[config.mk]
export PLATFORM = asap7
export DESIGN_NAME = ddr_reader
export DESIGN_NICKNAME = d
export VERILOG_FILES = /design/src/rtl/ddr_reader.sv
export SDC_FILE = /design/constraint.sdc
export NUM_CORES = 2
export LEC_CHECK = 0
export ABC_AREA = 1
export BUFFER_PORTS_ARGS = -buffer_cell BUFx2_ASAP7_75t_R
export CAP_MARGIN = 20
export CORE_MARGIN = 1
export CORE_UTILIZATION = 35
export CORNER = WC
export CTS_CLUSTER_DIAMETER = 20
export DETAILED_ROUTE_END_ITERATION = 12
export PLACE_DENSITY = 0.61
export RECOVER_POWER = 100
export SYNTH_ARGS = -nofsm -noshare
export SYNTH_HDL_FRONTEND = slang
export SYNTH_SLANG_ARGS = --single-unit
export TNS_END_PERCENT = 1
[constraint.sdc]
# times in ps, capacitances in fF
create_clock -name clk -period 1830 [get_ports clk]
set_input_delay 91.5 -clock clk [delete_from_list [all_inputs] [get_ports clk]]
set_output_delay 91.5 -clock clk [all_outputs]
set_load 3 [all_outputs]
[src/rtl/ddr_reader.sv]
// ddr_reader: streams a channel-grouped tensor out of DDR as N_KERNEL-channel beats.
// Build option DDR_READER_LAST_EN adds a dout_last output that marks the final beat.
module ddr_reader #(
    parameter int N_KERNEL   = 4,
    parameter int B_PIXEL    = 16,
    parameter int DATA_WIDTH = 64,
    parameter int ADDR_WIDTH = 32,
    parameter int FIFO_DEPTH = 8
) (
    input  logic                  clk,
    input  logic                  rst,
    input  logic                  start,
    input  logic [ADDR_WIDTH-1:0] base_addr,
    input  logic [31:0]           shape,
    output logic                  busy,
    output logic                  done,
    output logic [ADDR_WIDTH-1:0] m_axis_tdata,
    output logic                  m_axis_tvalid,
    input  logic                  m_axis_tready,
    input  logic [DATA_WIDTH-1:0] s_axis_tdata,
    input  logic                  s_axis_tvalid,
    output logic                  s_axis_tready,
    output logic [DATA_WIDTH-1:0] dout_data,
    output logic                  dout_valid,
    input  logic                  dout_ready
`ifdef DDR_READER_LAST_EN
    ,
    output logic                  dout_last
`endif
);
    // Every stream uses valid/ready: a beat transfers on a rising edge where both are
    // high, and the source holds data and valid stable until that edge.
    localparam int PTR_W = (FIFO_DEPTH > 1) ? $clog2(FIFO_DEPTH) : 1;
    localparam int CNT_W = PTR_W + 1;
    localparam logic [CNT_W-1:0]      DEPTH_C   = CNT_W'(FIFO_DEPTH);
    localparam logic [CNT_W-1:0]      CNT_ONE   = 1;
    localparam logic [ADDR_WIDTH-1:0] PIX_BYTES = ADDR_WIDTH'(B_PIXEL / 8);
    localparam logic [ADDR_WIDTH-1:0] GRP_STEP  = ADDR_WIDTH'(N_KERNEL * (B_PIXEL / 8));

    typedef enum logic [1:0] {S_IDLE, S_RUN, S_DRAIN, S_DONE} state_t;

    state_t                r_state;
    logic [ADDR_WIDTH-1:0] r_base;
    logic [ADDR_WIDTH-1:0] r_stride;
    logic [ADDR_WIDTH-1:0] r_dc;
    logic [ADDR_WIDTH-1:0] r_addr;
    logic [19:0]           r_npix;
    logic [19:0]           r_pix;
    logic [11:0]           r_ngrp;
    logic [11:0]           r_grp;
    logic [31:0]           r_beats_left;
    logic [CNT_W-1:0]      r_outst;
    logic [CNT_W-1:0]      r_count;
    logic [PTR_W-1:0]      r_wr;
    logic [PTR_W-1:0]      r_rd;
    logic [DATA_WIDTH-1:0] r_mem [FIFO_DEPTH];

    logic [9:0]            w_w;
    logic [9:0]            w_h;
    logic [11:0]           w_c;
    logic [19:0]           w_npix;
    logic [11:0]           w_ngrp;
    logic [31:0]           w_total;
    logic [ADDR_WIDTH-1:0] w_stride;
    logic                  w_empty_shape;
    logic                  w_busy;
    logic                  w_credit;
    logic                  w_req_hs;
    logic                  w_s_hs;
    logic                  w_push;
    logic                  w_dvalid;
    logic                  w_pop;
    logic                  w_last_pix;
    logic                  w_last_grp;

    assign w_w           = shape[9:0];
    assign w_h           = shape[19:10];
    assign w_c           = shape[31:20];
    assign w_npix        = {10'd0, w_w} * {10'd0, w_h};
    assign w_ngrp        = w_c / 12'(N_KERNEL);
    assign w_total       = {12'd0, w_npix} * {20'd0, w_ngrp};
    assign w_stride      = ADDR_WIDTH'(w_c) * PIX_BYTES;
    assign w_empty_shape = (w_w == 10'd0) || (w_h == 10'd0) || (w_ngrp == 12'd0);

    // Requests in flight plus buffered beats never exceed the buffer, so every
    // returned beat has a slot even with s_axis_tready tied high.
    assign w_credit   = ({1'b0, r_outst} + {1'b0, r_count}) < {1'b0, DEPTH_C};
    assign w_busy     = (r_state != S_IDLE) && !rst;
    assign w_req_hs   = m_axis_tvalid && m_axis_tready;
    assign w_s_hs     = s_axis_tvalid && w_busy;
    assign w_push     = w_s_hs && (r_count != DEPTH_C);
    assign w_dvalid   = (r_count != '0) && !rst;
    assign w_pop      = w_dvalid && dout_ready;
    assign w_last_pix = (r_pix == r_npix - 20'd1);
    assign w_last_grp = (r_grp == r_ngrp - 12'd1);

    assign busy          = w_busy;
    assign done          = (r_state == S_DONE) && !rst;
    assign s_axis_tready = w_busy;
    assign m_axis_tvalid = (r_state == S_RUN) && w_credit && !rst;
    assign m_axis_tdata  = m_axis_tvalid ? r_addr : '0;
    assign dout_valid    = w_dvalid;
    assign dout_data     = w_dvalid ? r_mem[r_rd] : '0;
`ifdef DDR_READER_LAST_EN
    assign dout_last     = w_dvalid && (r_beats_left == 32'd1);
`endif

    always_ff @(posedge clk) begin
        if (rst) begin
            r_state      <= S_IDLE;
            r_base       <= '0;
            r_stride     <= '0;
            r_dc         <= '0;
            r_addr       <= '0;
            r_npix       <= '0;
            r_pix        <= '0;
            r_ngrp       <= '0;
            r_grp        <= '0;
            r_beats_left <= '0;
        end else begin
            case (r_state)
                S_IDLE: begin
                    if (start) begin
                        r_base       <= base_addr;
                        r_addr       <= base_addr;
                        r_dc         <= '0;
                        r_stride     <= w_stride;
                        r_npix       <= w_npix;
                        r_ngrp       <= w_ngrp;
                        r_pix        <= '0;
                        r_grp        <= '0;
                        r_beats_left <= w_total;
                        r_state      <= w_empty_shape ? S_DONE : S_RUN;
                    end
                end
                S_RUN: begin
                    // Pixels are the inner loop; a channel group restarts at base + dc.
                    if (w_req_hs) begin
                        if (w_last_pix) begin
                            r_pix  <= '0;
                            r_grp  <= r_grp + 12'd1;
                            r_dc   <= r_dc + GRP_STEP;
                            r_addr <= r_base + r_dc + GRP_STEP;
                            if (w_last_grp) begin
                                r_state <= S_DRAIN;
                            end
                        end else begin
                            r_pix  <= r_pix + 20'd1;
                            r_addr <= r_addr + r_stride;
                        end
                    end
                end
                S_DRAIN: begin
                    if (w_pop && (r_beats_left == 32'd1)) begin
                        r_state <= S_DONE;
                    end
                end
                S_DONE: begin
                    r_state <= S_IDLE;
                end
                default: begin
                    r_state <= S_IDLE;
                end
            endcase
            if (w_pop) begin
                r_beats_left <= r_beats_left - 32'd1;
            end
        end
    end

    always_ff @(posedge clk) begin
        if (rst) begin
            r_outst <= '0;
            r_count <= '0;
            r_wr    <= '0;
            r_rd    <= '0;
        end else begin
            if (w_req_hs && !w_s_hs) begin
                r_outst <= r_outst + CNT_ONE;
            end else if (!w_req_hs && w_s_hs && (r_outst != '0)) begin
                r_outst <= r_outst - CNT_ONE;
            end
            if (w_push) begin
                r_wr <= r_wr + 1'b1;
            end
            if (w_pop) begin
                r_rd <= r_rd + 1'b1;
            end
            if (w_push && !w_pop) begin
                r_count <= r_count + CNT_ONE;
            end else if (!w_push && w_pop) begin
                r_count <= r_count - CNT_ONE;
            end
        end
    end

    always_ff @(posedge clk) begin
        if (w_push) begin
            r_mem[r_wr] <= s_axis_tdata;
        end
    end

endmodule

Word-level counts from Yosys, hierarchy flattened
Memories as Yosys holds them, arrays and structs flattened. A register that Yosys moved wholly into a read port is not among the register bits. Cells that the tools add are included.

Bits in registers: 218. Memories kept: 1. Output and inout port bits: 101. Memory bits (writable): 512. Logic and storage cells: 121.

$mul: 2. Mux-type cells: 36. Reduce and logical (&&, ||, !) cells: 39. Equality and inequality tests: 12. Order comparisons: 1. Add/sub/neg operators: 16.

Memory list: r_mem (depth 8, bits a word 64, read ports 1, clocked after memory_dff 1, write ports 1, RTL line 56) `logic [DATA_WIDTH-1:0] r_mem [FIFO_DEPTH];`.

Operator list (count): 2-to-1 mux 32 bit (10); case mux 32 bit (2 select lines) (2); adder 32 x 4 -> 32 bit, second input constant (2); 2-to-1 mux 64 bit (1); 2-to-1 mux 20 bit (3); case mux 20 bit (2 select lines) (1); 2-to-1 mux 12 bit (3); adder 32 x 13 -> 32 bit (1); adder 32 bit (1); equality test 32 x 1 -> 1 bit, second input constant (1); subtractor 32 x 1 -> 32 bit, second input constant (1); multiplier 20 x 10 -> 30 bit (1); case mux 12 bit (2 select lines) (1); adder 20 x 1 -> 20 bit, second input constant (1); equality test 20 bit (1); zero test 10 bit (2); multiplier 10 x 10 -> 20 bit (1); subtractor 20 x 1 -> 20 bit, second input constant (1); 2-to-1 mux 4 bit (4); logical AND 1 bit (15); adder 12 x 1 -> 12 bit, second input constant (1); equality test 12 bit (1); zero test 12 bit (1); 2-to-1 mux 2 bit (6); 22 further kinds (44).

Longest topological paths before layout
Depth after elaboration: 10. Gate-level depth with buffers: 45. Depth with buffers taken out: 42.

Least setup slack after synthesis
Ideal clock, no wire load.

Path kind: input -> register. Start point: input shape[0]. End point: register r_beats_left[24]. Arrival time: 1889.8 ps. Buffers on the path: 3. Library setup time: 30.0 ps. Cell stages on the path: 41. Slack: -89.8 ps. Path through: BUFx2 BUFx2 AND2x2 FAx1 INVx1 FAx1 INVx1 FAx1 INVx1 FAx1 INVx1 FAx1 XNOR2x2 OAI21x1 AOI21x1 OAI21x1 INVx1 NOR2x1 [5 not listed] NAND2x1 FAx1 FAx1 INVx1 FAx1 INVx1 FAx1 INVx1 FAx1 XOR2x2 AND2x2 AND2x2 AO221x1 AOI21x1 OAI21x1 AO21x1 XNOR2x2 AOI21x1.

Cells in the longest elaborated chain, start to end: 5.

RTL lines: start, declared (RTL line 14) `input logic [31:0] shape,`; multiplier 10 x 10 -> 20 bit (RTL line 79) `assign w_npix = {10'd0, w_w} * {10'd0, w_h};`; multiplier 20 x 10 -> 30 bit (RTL line 81) `assign w_total = {12'd0, w_npix} * {20'd0, w_ngrp};`; 2-to-1 mux 32 bit (RTL line 123) `if (start) begin`; 2-to-1 mux 32 bit (RTL line 121) `case (r_state)`; 2-to-1 mux 32 bit (RTL line 165) `if (w_pop) begin`; end signal, assigned (RTL line 132) `r_beats_left <= w_total;`; end signal, assigned (RTL line 166) `r_beats_left <= r_beats_left - 32'd1;`; end, declared (RTL line 51) `logic [31:0] r_beats_left;`.

No other way between the ends. The select of a mux whose other input is x is not followed. A chain may end at the register's enable or synchronous reset.

Worst setup path after layout
Start point: input shape[1]. End point: register r_beats_left[24].

The elaborated chain is that of the path after synthesis.

==> qor.txt <==
Worst Clk Skew - 12.3 ps
Number of max-cap violations - 1
Grt ovf - 0
Synth Cell Area - 701 um^2
Worst setup SP type - input pin
Row cnt - 165
Worst-Skew Late Latency - 121 ps
Total CTS buffers - 43
Clk slew on worst S/H paths - 22 ps
Dpl cell area - 721 um^2
Ports - 235
Sequential share of the synthesized area - 0.299
Die Span X - 46.8 um
Core region area - 1990 um^2
Placer congestion estimate - 0.558
Fin crit share - 0.951
Worst path most repeated cell - FAx1
F_max - 574 MHz
Yosys warning total - 1
Area of the multi-input gates - 433 um^2
Final wirelength - 15.7 mm
H-Tree Depth - 2
CTS Sinks - 720
Arr. time, crit path - 1829 ps
Gr usage total - 0.0844
Post-synthesis async set-or-reset flop share - 0
Share of cells above drive strength 1 - 0.222
Crit path max-delay cell type - FAx1
Reg2Reg Depth - 17
Period minus WS final - 1741 ps
Mapped Avg Cell Area - 0.118 um^2
Post-synth top area share - 0.299
Vias in the first global route - 45405
Setup slack, reg-to-reg - 591 ps
Hold Path Class - in -> reg
Final setup viols - 0
Routed vias/inst - 7.43
Post-route cell area - 745 um^2
Initial Util - 0.352
Unrepaired setup endpoints after global routing - no
Main area contributors after synthesis - DFFHQNx1, AO21x1, NOR2x1, FAx1, XOR2x2
Hold path depth - 2
Antenna diodes - 0
Data required time of the worst path - 1918 ps
Storage element area - 210 um^2
Status - complete, but fails checks
CP startpoint - shape[1]
Detail Route Antenna Nets - 0
Critical path class - in -> reg
Wire length per cell - 2.41 um
#FFs+latches synth - 720
DRT iter0 DRCs - 955
Vias - 48362
Worst Tran Pin Value - 874 ps
Mapped Cells - 5927
Synth Flop Type - DFFHQNx1
Number of port buffers - 234
Worst-path fanout max - 6
Worst setup path endpoint - r_beats_left[24]
Post-Syn Nets - 6268
Die Y - 46.8 um
First-pass GRT wire length - 24.2 mm
Max_slew headroom - -1.73
Reg-to-reg critical path startpoint - r_npix[1]
Clock Path Buffers - 3
Critical R2R Capture - r_grp[9]
Synthesis-to-finish area growth - 6.24%
Pins Over Slew Limit - 1295
HP Start - base_addr[5]
Hold Vio Cnt, Final - 0
# nets final - 6402
Failing checks - max-capacitance violations, max-slew violations
Fillers - 9626
DRC - 0
Synth cell types - 41
Hpwl dp - 10.7 mm
Largest net degree at the start of global routing - 94
Synth area leader - DFFHQNx1
CP endpoint kind - flop
Slowest stage delay, CP - 94 ps
CTS tree - done
DRT Pass-1 Iters - 5
Root Driver - BUFx16f
Die area - 2190 um^2
## registers in the layout (all words and copies together), names as in the netlist, 20 cells and up, named ones only
signal / cells
r_addr: 32
r_base: 32
r_beats_left: 32
r_dc: 29
r_mem: 512
r_npix: 20
r_pix: 20
## timing repair
item	4_1_cts	5_1_grt
endpoints found under the setup margin	0	8
gates resized for setup	0	11
setup buffers	0	8
endpoints found under the hold margin	6	0
hold buffers	6	0
## routing by layer
metal | up-vias | wire (um) | global-route usage
M7 | - | 0 | 0
M6 | 0 | 11 | 0.000562
M5 | 6 | 479 | 0.0176
M4 | 263 | 1190 | 0.0149
M3 | 2002 | 7570 | 0.173
M2 | 27096 | 6430 | 0.204
M1 | 18995 | - | -
## kinds of logic (layout without fill, tap and decap cells)
family	after synthesis	count (layout)	synth area share
AOI/OAI and AO/OA	1958	1958	0.271
and+or+nand+nor	1718	1718	0.225
buffers and inverters	1050	1217	0.0820
DFF	720	720	0.299
xor gates and xnor gates	270	270	0.0618
adders and majority gates	211	211	0.0610
## synthesized netlist by cell type, drive strengths merged (4+ instances only)
| cell type | instances |
|---|---|
| AND2 | 332 |
| AND3 | 105 |
| AND4 | 9 |
| AND5 | 7 |
| AO21 | 1296 |
| AO221 | 27 |
| AO32 | 11 |
| AOI21 | 284 |
| AOI211 | 5 |
| BUF | 387 |
| DFFHQN | 720 |
| FA | 207 |
| INV | 663 |
| MAJ | 4 |
| NAND2 | 305 |
| NAND3 | 51 |
| NOR2 | 824 |
| NOR3 | 16 |
| OA21 | 135 |
| OA211 | 33 |
| OAI21 | 158 |
| OR2 | 14 |
| OR3 | 37 |
| OR4 | 10 |
| OR5 | 8 |
| XNOR2 | 40 |
| XOR2 | 230 |
## layout make-up
type	count	share of cell area
multi-input cells	4157	0.582
flip-flops and latches	720	0.282
repair buffers	476	0.0486
inverters	663	0.0391
clock buffers	62	0.0294
well taps	413	0.0162
clock inverters	16	0.00315
## critical path, delay by kind of cell
family	cells	cell delay [ps]
xor+xnor	3	209
buf+inv	10	291
simple gates	6	164
fa+ha+maj	10	776
compound gates	11	291
## per-stage QoR
| step | setup TNS (ps) | std cells | setup slack, ps | util | hold WS [ps] |
|---|---|---|---|---|---|
| 6_report | 0 | 6507 | 88.9 | 0.374 | 11.7 |
| 5_1_grt | 0 | 6507 | 0.0635 | 0.374 | 2.89 |
| 4_1_cts | 0 | 6499 | 63.3 | 0.375 | 0.400 |
| 3_5_place_dp | -469 | 6415 | -66.3 | 0.362 | 77.9 |
| 3_3_place_gp | -428 | 6415 | -64.1 | 0.362 | 76.1 |
| 2_1_floorplan | -0.0412 | 5927 | -0.0412 | - | 74.3 |
## cells in the final DEF, fill, tap and decap left out, types with 207 or more instances in the layout
cell type  netlist  routed
DFFHQNx1       720     718
AO21x1        1296    1296
NAND2x1        303     301
BUFx2          379     426
AND2x2         332     322
INVx1          661     660
NOR2x1         820     823
FAx1           207     207
AOI21x1        284     284
XOR2x2         229     229
## how the worst min path moves through the flow
| stage | endpoint | slack [ps] |
|---|---|---|
| after floorplan | r_grp[4] | 74 |
| after global placement | r_grp[4] | 76 |
| after detailed placement | r_grp[4] | 78 |
| after CTS | r_base[5] | 0.4 |
| after global routing | r_base[28] | 3 |
| final | r_base[5] | 12 |
Power is not shown: default switching activity piles up to over one toggle a cycle in this logic, so the estimate is an artifact.
